## src/rtl/sc_collision_nv_pkg.sv

```systemverilog
// -----------------------------------------------------------------------------
// sc_collision_nv_pkg
//
// Shared definitions for the collision / level controller and the vehicle-row
// level decoder:
//   - FSM state encoding of the collision controller
//   - default lives, hit-confirmation and holdoff lengths
//   - level code width and the highest level code
//   - a small helper for sizing "count to N-1" counters
// -----------------------------------------------------------------------------
package sc_collision_nv_pkg;

    // Controller states. PLAY is the reset state.
    typedef enum logic [2:0] {
        ST_PLAY    = 3'd0,
        ST_HIT     = 3'd1,
        ST_HOLDOFF = 3'd2,
        ST_LEVELUP = 3'd3,
        ST_OVER    = 3'd4
    } state_t;

    // Game defaults.
    localparam int LIVES_INIT_DEFAULT     = 3;
    localparam int HIT_CYCLES_DEFAULT     = 2;
    localparam int HOLDOFF_CYCLES_DEFAULT = 16;

    // Level code shared with the vehicle-row level decoder.
    localparam int DATAWIDTH_NIVEL_DEFAULT = 2;
    localparam int NIVEL_MAX               = 3;

    // Width of a counter that must hold the values 0 .. n-1 (at least 1 bit).
    function automatic int cnt_width(input int n);
        return (n < 2) ? 1 : $clog2(n);
    endfunction

endpackage

```

## src/rtl/sc_collision_nv_rowbus_sampler.sv

```systemverilog
// -----------------------------------------------------------------------------
// sc_rowbus_sampler
//
// Brings the vehicle pattern (which moves on a divided-clock edge) into the
// system clock through two register stages, and decides whether the current
// cycle is a qualifying collision cycle for the frog's column.
//
// Ports:
//   clk          in   system clock
//   rst_n        in   asynchronous active-low reset
//   row_bus      in   vehicle pattern, 1 = vehicle in that column
//   frog_pos     in   frog column index
//   frog_on_row  in   frog occupies this row
//   qualify      out  stable pattern, frog on row, vehicle in frog's column
// -----------------------------------------------------------------------------
module sc_rowbus_sampler
    import sc_collision_nv_pkg::*;
#(
    parameter int DATAWIDTH_BUS = 8,
    parameter int DATAWIDTH_POS = 3
) (
    input  logic                     clk,
    input  logic                     rst_n,
    input  logic [DATAWIDTH_BUS-1:0] row_bus,
    input  logic [DATAWIDTH_POS-1:0] frog_pos,
    input  logic                     frog_on_row,
    output logic                     qualify
);

    logic [DATAWIDTH_BUS-1:0] s1_reg;
    logic [DATAWIDTH_BUS-1:0] s2_reg;
    logic [DATAWIDTH_BUS-1:0] col_match;
    logic                     stable;

    always_ff @(posedge clk or negedge rst_n) begin
        if (!rst_n) begin
            s1_reg <= '0;
            s2_reg <= '0;
        end else begin
            s1_reg <= row_bus;
            s2_reg <= s1_reg;
        end
    end

    // Two equal consecutive samples mean the pattern is not mid-shift.
    assign stable = (s1_reg == s2_reg);

    // One comparator per column: a column only matches when the frog index
    // equals that column number, so indices >= DATAWIDTH_BUS never match and
    // no out-of-range select is ever formed.
    generate
        for (genvar gi = 0; gi < DATAWIDTH_BUS; gi++) begin : g_col
            assign col_match[gi] = s2_reg[gi] && (frog_pos == DATAWIDTH_POS'(gi));
        end
    endgenerate

    assign qualify = stable && frog_on_row && (|col_match);

endmodule

```

## src/rtl/sc_collision_nv.sv

```systemverilog
// -----------------------------------------------------------------------------
// sc_collision_nv
//
// Collision detector and level controller for one vehicle row. Samples the
// shifting vehicle pattern, confirms collisions with the frog, keeps the lives
// counter and drives the level code / change-level pulse back to the vehicle
// row registers.
//
// Ports:
//   SC_COLLISION_NV_CLOCK_50        in   system clock
//   SC_COLLISION_NV_RESET           in   asynchronous active-low reset
//   SC_COLLISION_NV_ROW_BUS_IN      in   vehicle pattern
//   SC_COLLISION_NV_FROG_POS_IN     in   frog column
//   SC_COLLISION_NV_FROG_ON_ROW_IN  in   frog occupies this row (level)
//   SC_COLLISION_NV_GOAL_IN         in   frog reached the far bank (pulse)
//   SC_COLLISION_NV_START_IN        in   restart game (pulse)
//   SC_COLLISION_NV_COLLISION_OUT   out  one pulse per confirmed hit
//   SC_COLLISION_NV_LIVES_OUT       out  remaining lives
//   SC_COLLISION_NV_NVL_OUT         out  level code to the vehicle rows
//   SC_COLLISION_NV_CN_OUT          out  change-level pulse to the vehicle rows
//   SC_COLLISION_NV_GAMEOVER_OUT    out  no lives left (level)
// All outputs come straight from registers.
// -----------------------------------------------------------------------------
module sc_collision_nv
    import sc_collision_nv_pkg::*;
#(
    parameter int DATAWIDTH_BUS     = 8,
    parameter int DATAWIDTH_POS     = 3,
    parameter int DATAWIDTH_NIVEL   = DATAWIDTH_NIVEL_DEFAULT,
    parameter int DATAWIDTH_LIVES   = 2,
    parameter int LIVES_INIT        = LIVES_INIT_DEFAULT,
    parameter int HIT_CYCLES        = HIT_CYCLES_DEFAULT,
    parameter int HOLDOFF_CYCLES    = HOLDOFF_CYCLES_DEFAULT,
    parameter int DATAWIDTH_HOLDOFF = 5
) (
    input  logic                       SC_COLLISION_NV_CLOCK_50,
    input  logic                       SC_COLLISION_NV_RESET,
    input  logic [DATAWIDTH_BUS-1:0]   SC_COLLISION_NV_ROW_BUS_IN,
    input  logic [DATAWIDTH_POS-1:0]   SC_COLLISION_NV_FROG_POS_IN,
    input  logic                       SC_COLLISION_NV_FROG_ON_ROW_IN,
    input  logic                       SC_COLLISION_NV_GOAL_IN,
    input  logic                       SC_COLLISION_NV_START_IN,
    output logic                       SC_COLLISION_NV_COLLISION_OUT,
    output logic [DATAWIDTH_LIVES-1:0] SC_COLLISION_NV_LIVES_OUT,
    output logic [DATAWIDTH_NIVEL-1:0] SC_COLLISION_NV_NVL_OUT,
    output logic                       SC_COLLISION_NV_CN_OUT,
    output logic                       SC_COLLISION_NV_GAMEOVER_OUT
);

    localparam int HIT_CNT_W = cnt_width(HIT_CYCLES);

    localparam logic [HIT_CNT_W-1:0]         HIT_LAST     = HIT_CNT_W'(HIT_CYCLES - 1);
    localparam logic [DATAWIDTH_HOLDOFF-1:0] HOLDOFF_LAST = DATAWIDTH_HOLDOFF'(HOLDOFF_CYCLES - 1);
    localparam logic [DATAWIDTH_NIVEL-1:0]   NVL_TOP      = DATAWIDTH_NIVEL'(NIVEL_MAX);
    localparam logic [DATAWIDTH_LIVES-1:0]   LIVES_LOAD   = DATAWIDTH_LIVES'(LIVES_INIT);

    logic clk;
    logic rst_n;
    assign clk   = SC_COLLISION_NV_CLOCK_50;
    assign rst_n = SC_COLLISION_NV_RESET;

    logic qualify;

    state_t                       state_reg;
    logic [HIT_CNT_W-1:0]         hit_cnt_reg;
    logic [DATAWIDTH_HOLDOFF-1:0] holdoff_cnt_reg;
    logic [DATAWIDTH_LIVES-1:0]   lives_reg;
    logic [DATAWIDTH_NIVEL-1:0]   nvl_reg;
    logic                         collision_reg;
    logic                         cn_reg;
    logic                         gameover_reg;

    // ------------------------------------------------------------------
    // Pattern sampling and column qualification
    // ------------------------------------------------------------------
    sc_rowbus_sampler #(
        .DATAWIDTH_BUS (DATAWIDTH_BUS),
        .DATAWIDTH_POS (DATAWIDTH_POS)
    ) u_sampler (
        .clk         (clk),
        .rst_n       (rst_n),
        .row_bus     (SC_COLLISION_NV_ROW_BUS_IN),
        .frog_pos    (SC_COLLISION_NV_FROG_POS_IN),
        .frog_on_row (SC_COLLISION_NV_FROG_ON_ROW_IN),
        .qualify     (qualify)
    );

    // ------------------------------------------------------------------
    // Controller FSM with registered outputs
    // ------------------------------------------------------------------
    always_ff @(posedge clk or negedge rst_n) begin
        if (!rst_n) begin
            state_reg       <= ST_PLAY;
            hit_cnt_reg     <= '0;
            holdoff_cnt_reg <= '0;
            lives_reg       <= LIVES_LOAD;
            nvl_reg         <= '0;
            collision_reg   <= 1'b0;
            cn_reg          <= 1'b0;
            gameover_reg    <= 1'b0;
        end else begin
            // Pulse outputs are high for one cycle only, unless set below.
            collision_reg <= 1'b0;
            cn_reg        <= 1'b0;

            if (SC_COLLISION_NV_START_IN) begin
                // Restart behaves like a level-up that reloads the game
                // instead of advancing the level.
                state_reg       <= ST_LEVELUP;
                hit_cnt_reg     <= '0;
                holdoff_cnt_reg <= '0;
                lives_reg       <= LIVES_LOAD;
                nvl_reg         <= '0;
                cn_reg          <= 1'b1;
                gameover_reg    <= 1'b0;
            end else begin
                case (state_reg)
                    ST_PLAY: begin
                        if (qualify && (hit_cnt_reg == HIT_LAST)) begin
                            // Confirmed hit wins over a simultaneous goal.
                            state_reg     <= ST_HIT;
                            hit_cnt_reg   <= '0;
                            lives_reg     <= lives_reg - DATAWIDTH_LIVES'(1);
                            collision_reg <= 1'b1;
                        end else if (SC_COLLISION_NV_GOAL_IN) begin
                            state_reg   <= ST_LEVELUP;
                            hit_cnt_reg <= '0;
                            cn_reg      <= 1'b1;
                            if (nvl_reg != NVL_TOP) begin
                                nvl_reg <= nvl_reg + DATAWIDTH_NIVEL'(1);
                            end
                        end else if (qualify) begin
                            hit_cnt_reg <= hit_cnt_reg + HIT_CNT_W'(1);
                        end else begin
                            hit_cnt_reg <= '0;
                        end
                    end

                    ST_HIT: begin
                        // Lives were already decremented on entry.
                        if (lives_reg == '0) begin
                            state_reg    <= ST_OVER;
                            gameover_reg <= 1'b1;
                        end else begin
                            state_reg       <= ST_HOLDOFF;
                            holdoff_cnt_reg <= '0;
                        end
                    end

                    ST_LEVELUP: begin
                        state_reg       <= ST_HOLDOFF;
                        holdoff_cnt_reg <= '0;
                    end

                    ST_HOLDOFF: begin
                        // Counter value k means k+1 holdoff edges have
                        // passed, so the last value returns to PLAY exactly
                        // HOLDOFF_CYCLES edges after entering.
                        if (holdoff_cnt_reg == HOLDOFF_LAST) begin
                            state_reg       <= ST_PLAY;
                            holdoff_cnt_reg <= '0;
                            hit_cnt_reg     <= '0;
                        end else begin
                            holdoff_cnt_reg <= holdoff_cnt_reg + DATAWIDTH_HOLDOFF'(1);
                        end
                    end

                    ST_OVER: begin
                        // Only a restart leaves this state.
                        gameover_reg <= 1'b1;
                    end

                    default: begin
                        state_reg       <= ST_PLAY;
                        hit_cnt_reg     <= '0;
                        holdoff_cnt_reg <= '0;
                    end
                endcase
            end
        end
    end

    assign SC_COLLISION_NV_COLLISION_OUT = collision_reg;
    assign SC_COLLISION_NV_LIVES_OUT     = lives_reg;
    assign SC_COLLISION_NV_NVL_OUT       = nvl_reg;
    assign SC_COLLISION_NV_CN_OUT        = cn_reg;
    assign SC_COLLISION_NV_GAMEOVER_OUT  = gameover_reg;

endmodule

```

## config.mk

```make
export PLATFORM = asap7
export DESIGN_NAME = sc_collision_nv
export DESIGN_NICKNAME = d
export VERILOG_FILES = /design/src/rtl/sc_collision_nv_pkg.sv /design/src/rtl/sc_collision_nv_rowbus_sampler.sv /design/src/rtl/sc_collision_nv.sv
export SDC_FILE = /design/constraint.sdc
export NUM_CORES = 1
export LEC_CHECK = 0
export ABC_CLOCK_PERIOD_IN_PS = 342
export CORE_AREA = 1 1 7.2 7.4
export CORNER = BC
export CTS_CLUSTER_SIZE = 16
export DETAILED_ROUTE_END_ITERATION = 16
export DIE_AREA = 0 0 8.2 8.4
export DONT_BUFFER_PORTS = 1
export PLACE_DENSITY = 0.77
export SLEW_MARGIN = 5
export SYNTH_ARGS = -nofsm -noshare
export SYNTH_HDL_FRONTEND = slang
export SYNTH_SLANG_ARGS = --single-unit
```

## constraint.sdc

```tcl
# times in ps, capacitances in fF
create_clock -name SC_COLLISION_NV_CLOCK_50 -period 342 [get_ports SC_COLLISION_NV_CLOCK_50]
set_clock_uncertainty 5 [all_clocks]
set_input_delay 51.3 -clock SC_COLLISION_NV_CLOCK_50 [delete_from_list [all_inputs] [get_ports SC_COLLISION_NV_CLOCK_50]]
set_output_delay 51.3 -clock SC_COLLISION_NV_CLOCK_50 [all_outputs]
set_load 2 [all_outputs]
```

==> impl_metrics.ini <==
[clock_tree]
path_clk_slew_ps = 21
numClockSinks = 32
cts_resized = 0
clk_root_buffer_cell = BUFx2
cts_setup_buffers = 0
htreeDepth = 2
cts_tree = built
numCtsBuffers = 5
cts_buffer_depth = 2
clock_latency_ps = 36

[detailed_routing]
via_per_inst = 5.93
first_iter_violations = 15
ant_nets = 0
drt-total-wl_microns = 324
vias = 1405
wire_per_inst_microns = 1.37
drt_drc_violations_left = 0
dr.pass1.iters = 2

[worst_setup_path]
cp_max_fo = 6
critical_path_class = reg -> reg
crit_top_cell = AND4x2
cp-end-kind = register
r2r_slack_ps = 130
cpMaxStageDelayCell = DFFASRHQNx1
cp.arrival_ps = 230
critPathLaunchType = register
cp_cell_sequence = XNOR2x2, AND4x1, AND4x2, AND4x2, OR4x1, AND3x2
required_ps = 361
cpPeakStageDelay_ps = 48

[grt]
grt_overflow = 0
top_usage_layer = M3
use_m2_pct = 12.4
m3_usage_pct = 13.3
grt_max_degree = 33
grt.total_usage_pct = 6.52
grt_pass1_vias = 1331
grtUsagem4_pct = 3.18
grt_pass1_wl_microns = 558

[pwr]
p_leak_uw = 0.0118
powerDensity_nw_per_um2 = 9120
ir_worst_vdd_mv = 2.82

[floorplanning]
coreArea_sq_um = 38.2
fp.dieArea_sq_um = 68.9
die_w_microns = 8.20
fp.dieH_microns = 8.40
row_count = 23
boundaryPins = 23
initial_core_util_pct = 58.4

[logic_synthesis]
avgSynthCellArea_sq_um = 0.152
synth.cell_area_sq_um = 22.3
seq_area_frac_synth_pct = 54.4
synthDominantCellAreaShare_pct = 54.4
ys_top_cells_by_area = DFFASRHQNx1 54%, INVx1 5.9%, XNOR2x2 5.8%, AO21x1 3.9%, NAND2x1 3.5%
yosys_register_bits = 32
yosysWarnings = 1
synthDistinctLibCells = 28
synth_largest_area_cell = DFFASRHQNx1
synth_cells = 147

[sta]
setup_violations = 0
tns_ps = 0
drv_slew = 0
hold_viol = 0
finalCritPeriodShare_pct = 61.9
layout_min_cycle_time_ps = 212
tightest_slew_ps = 106
max_slew_margin_pct = 66.7
rsz0062_at_grt = false
whs_ps = 6.68
fmax_mhz = 4720

[finish]
nFillCells = 200
antenna_cells = 0
layout.nets = 207
syn_to_final_growth_pct = 16.9
multiInputGateArea_sq_um = 8.38
final_cell_mix = 32 x DFFASRHQNx1, 32 x TIEHIx1, 30 x INVx1
seq_area_sq_um = 12.1
drive_above_1_share_pct = 23.0

[min_path]
hp-class = in -> reg

[status]
status = complete, no violations

[placed_design]
hpwlAfterDp_microns = 246
place.gp.congestion = 0.488
numPortBuffers = 0

[job]
drv_cap = 0
[power breakdown]
part	switching, uW	internal [uW]
combinational	17.7	17.0
sequential	6.96	107
clock	42.9	45.8
total	67.6	170
[layer usage]
metal	wire length (microns)	share of wire [%]
M7	0	0
M6	0	0
M5	18	5.6
M4	36	11
M3	167	52
M2	102	31
[worst paths after layout]
check | from | endpoint | cells after the start
min in group asynchronous | SC_COLLISION_NV_RESET | state_reg[1] | 1
worst min register to register | u_sampler.s1_reg[2] | u_sampler.s2_reg[2] | 1
worst max register to register | u_sampler.s2_reg[6] | SC_COLLISION_NV_NVL_OUT[0] | 6
worst min-delay path | SC_COLLISION_NV_ROW_BUS_IN[3] | u_sampler.s1_reg[3] | 1
worst max-delay path | u_sampler.s2_reg[6] | SC_COLLISION_NV_NVL_OUT[0] | 6
max in group asynchronous | SC_COLLISION_NV_RESET | SC_COLLISION_NV_LIVES_OUT[1] | 1
[stage by stage]
stage	power [uW]	instance area, sq um	cells	util, %	worst slack, ps
after floorplan	147	23.7	178	-	133
after global routing	246	26.1	237	68.2	127
after global placement	146	24.6	220	64.4	138
after CTS	239	26.0	236	68.0	130
after detailed placement	146	24.6	220	64.4	134
final	238	26.1	237	68.2	130
[cells in the mapped netlist]
master,n
OAI21x1,2
AND4x2,2
AOI21x1,4
INVx2,1
NOR2x1,3
XNOR2x1,1
OR3x4,1
XOR2x2,1
AND4x1,3
OA21x2,2
XNOR2x2,8
OR3x1,7
OA211x2,6
AO21x1,10
BUFx2,2
AND3x2,1
TIEHIx1,1
OR2x2,1
BUFx6f,1
NAND2x1,9
NAND3x1,1
DFFASRHQNx1,32
BUFx3,1
OR4x1,4
AND2x2,4
INVx1,30
AND5x1,2
AND3x1,7
[logic make-up after synthesis]
group | share of synthesized area, %
other | 0.196
DFF | 54.4
AOI/OAI and AO/OA | 11.1
and+or+nand+nor | 19.2
buffers and inverters | 7.84
xor gates and xnor gates | 7.25
[cell type report]
class | count | area share, %
Inverter | 31 | 5.26
Multi-Input combinational cell | 79 | 32.2
Clock buffer | 7 | 2.74
Sequential cell | 32 | 46.5
Tie cell | 32 | 5.37
Timing Repair Buffer | 10 | 2.80
Tap cell | 46 | 5.15
[repair_timing]
item	4_1_cts	5_1_grt
hold endpoints to repair	40	2
endpoints found under the setup margin	0	0
hold buffers	9	1
[worst max-delay path: cells and delay by family (launching register included)]
family           cells  cell delay, ps
XOR/XNOR             1              24
flip-flops           1              48
AND/OR/NAND/NOR      5             121
(Power assumes the default switching activity.)
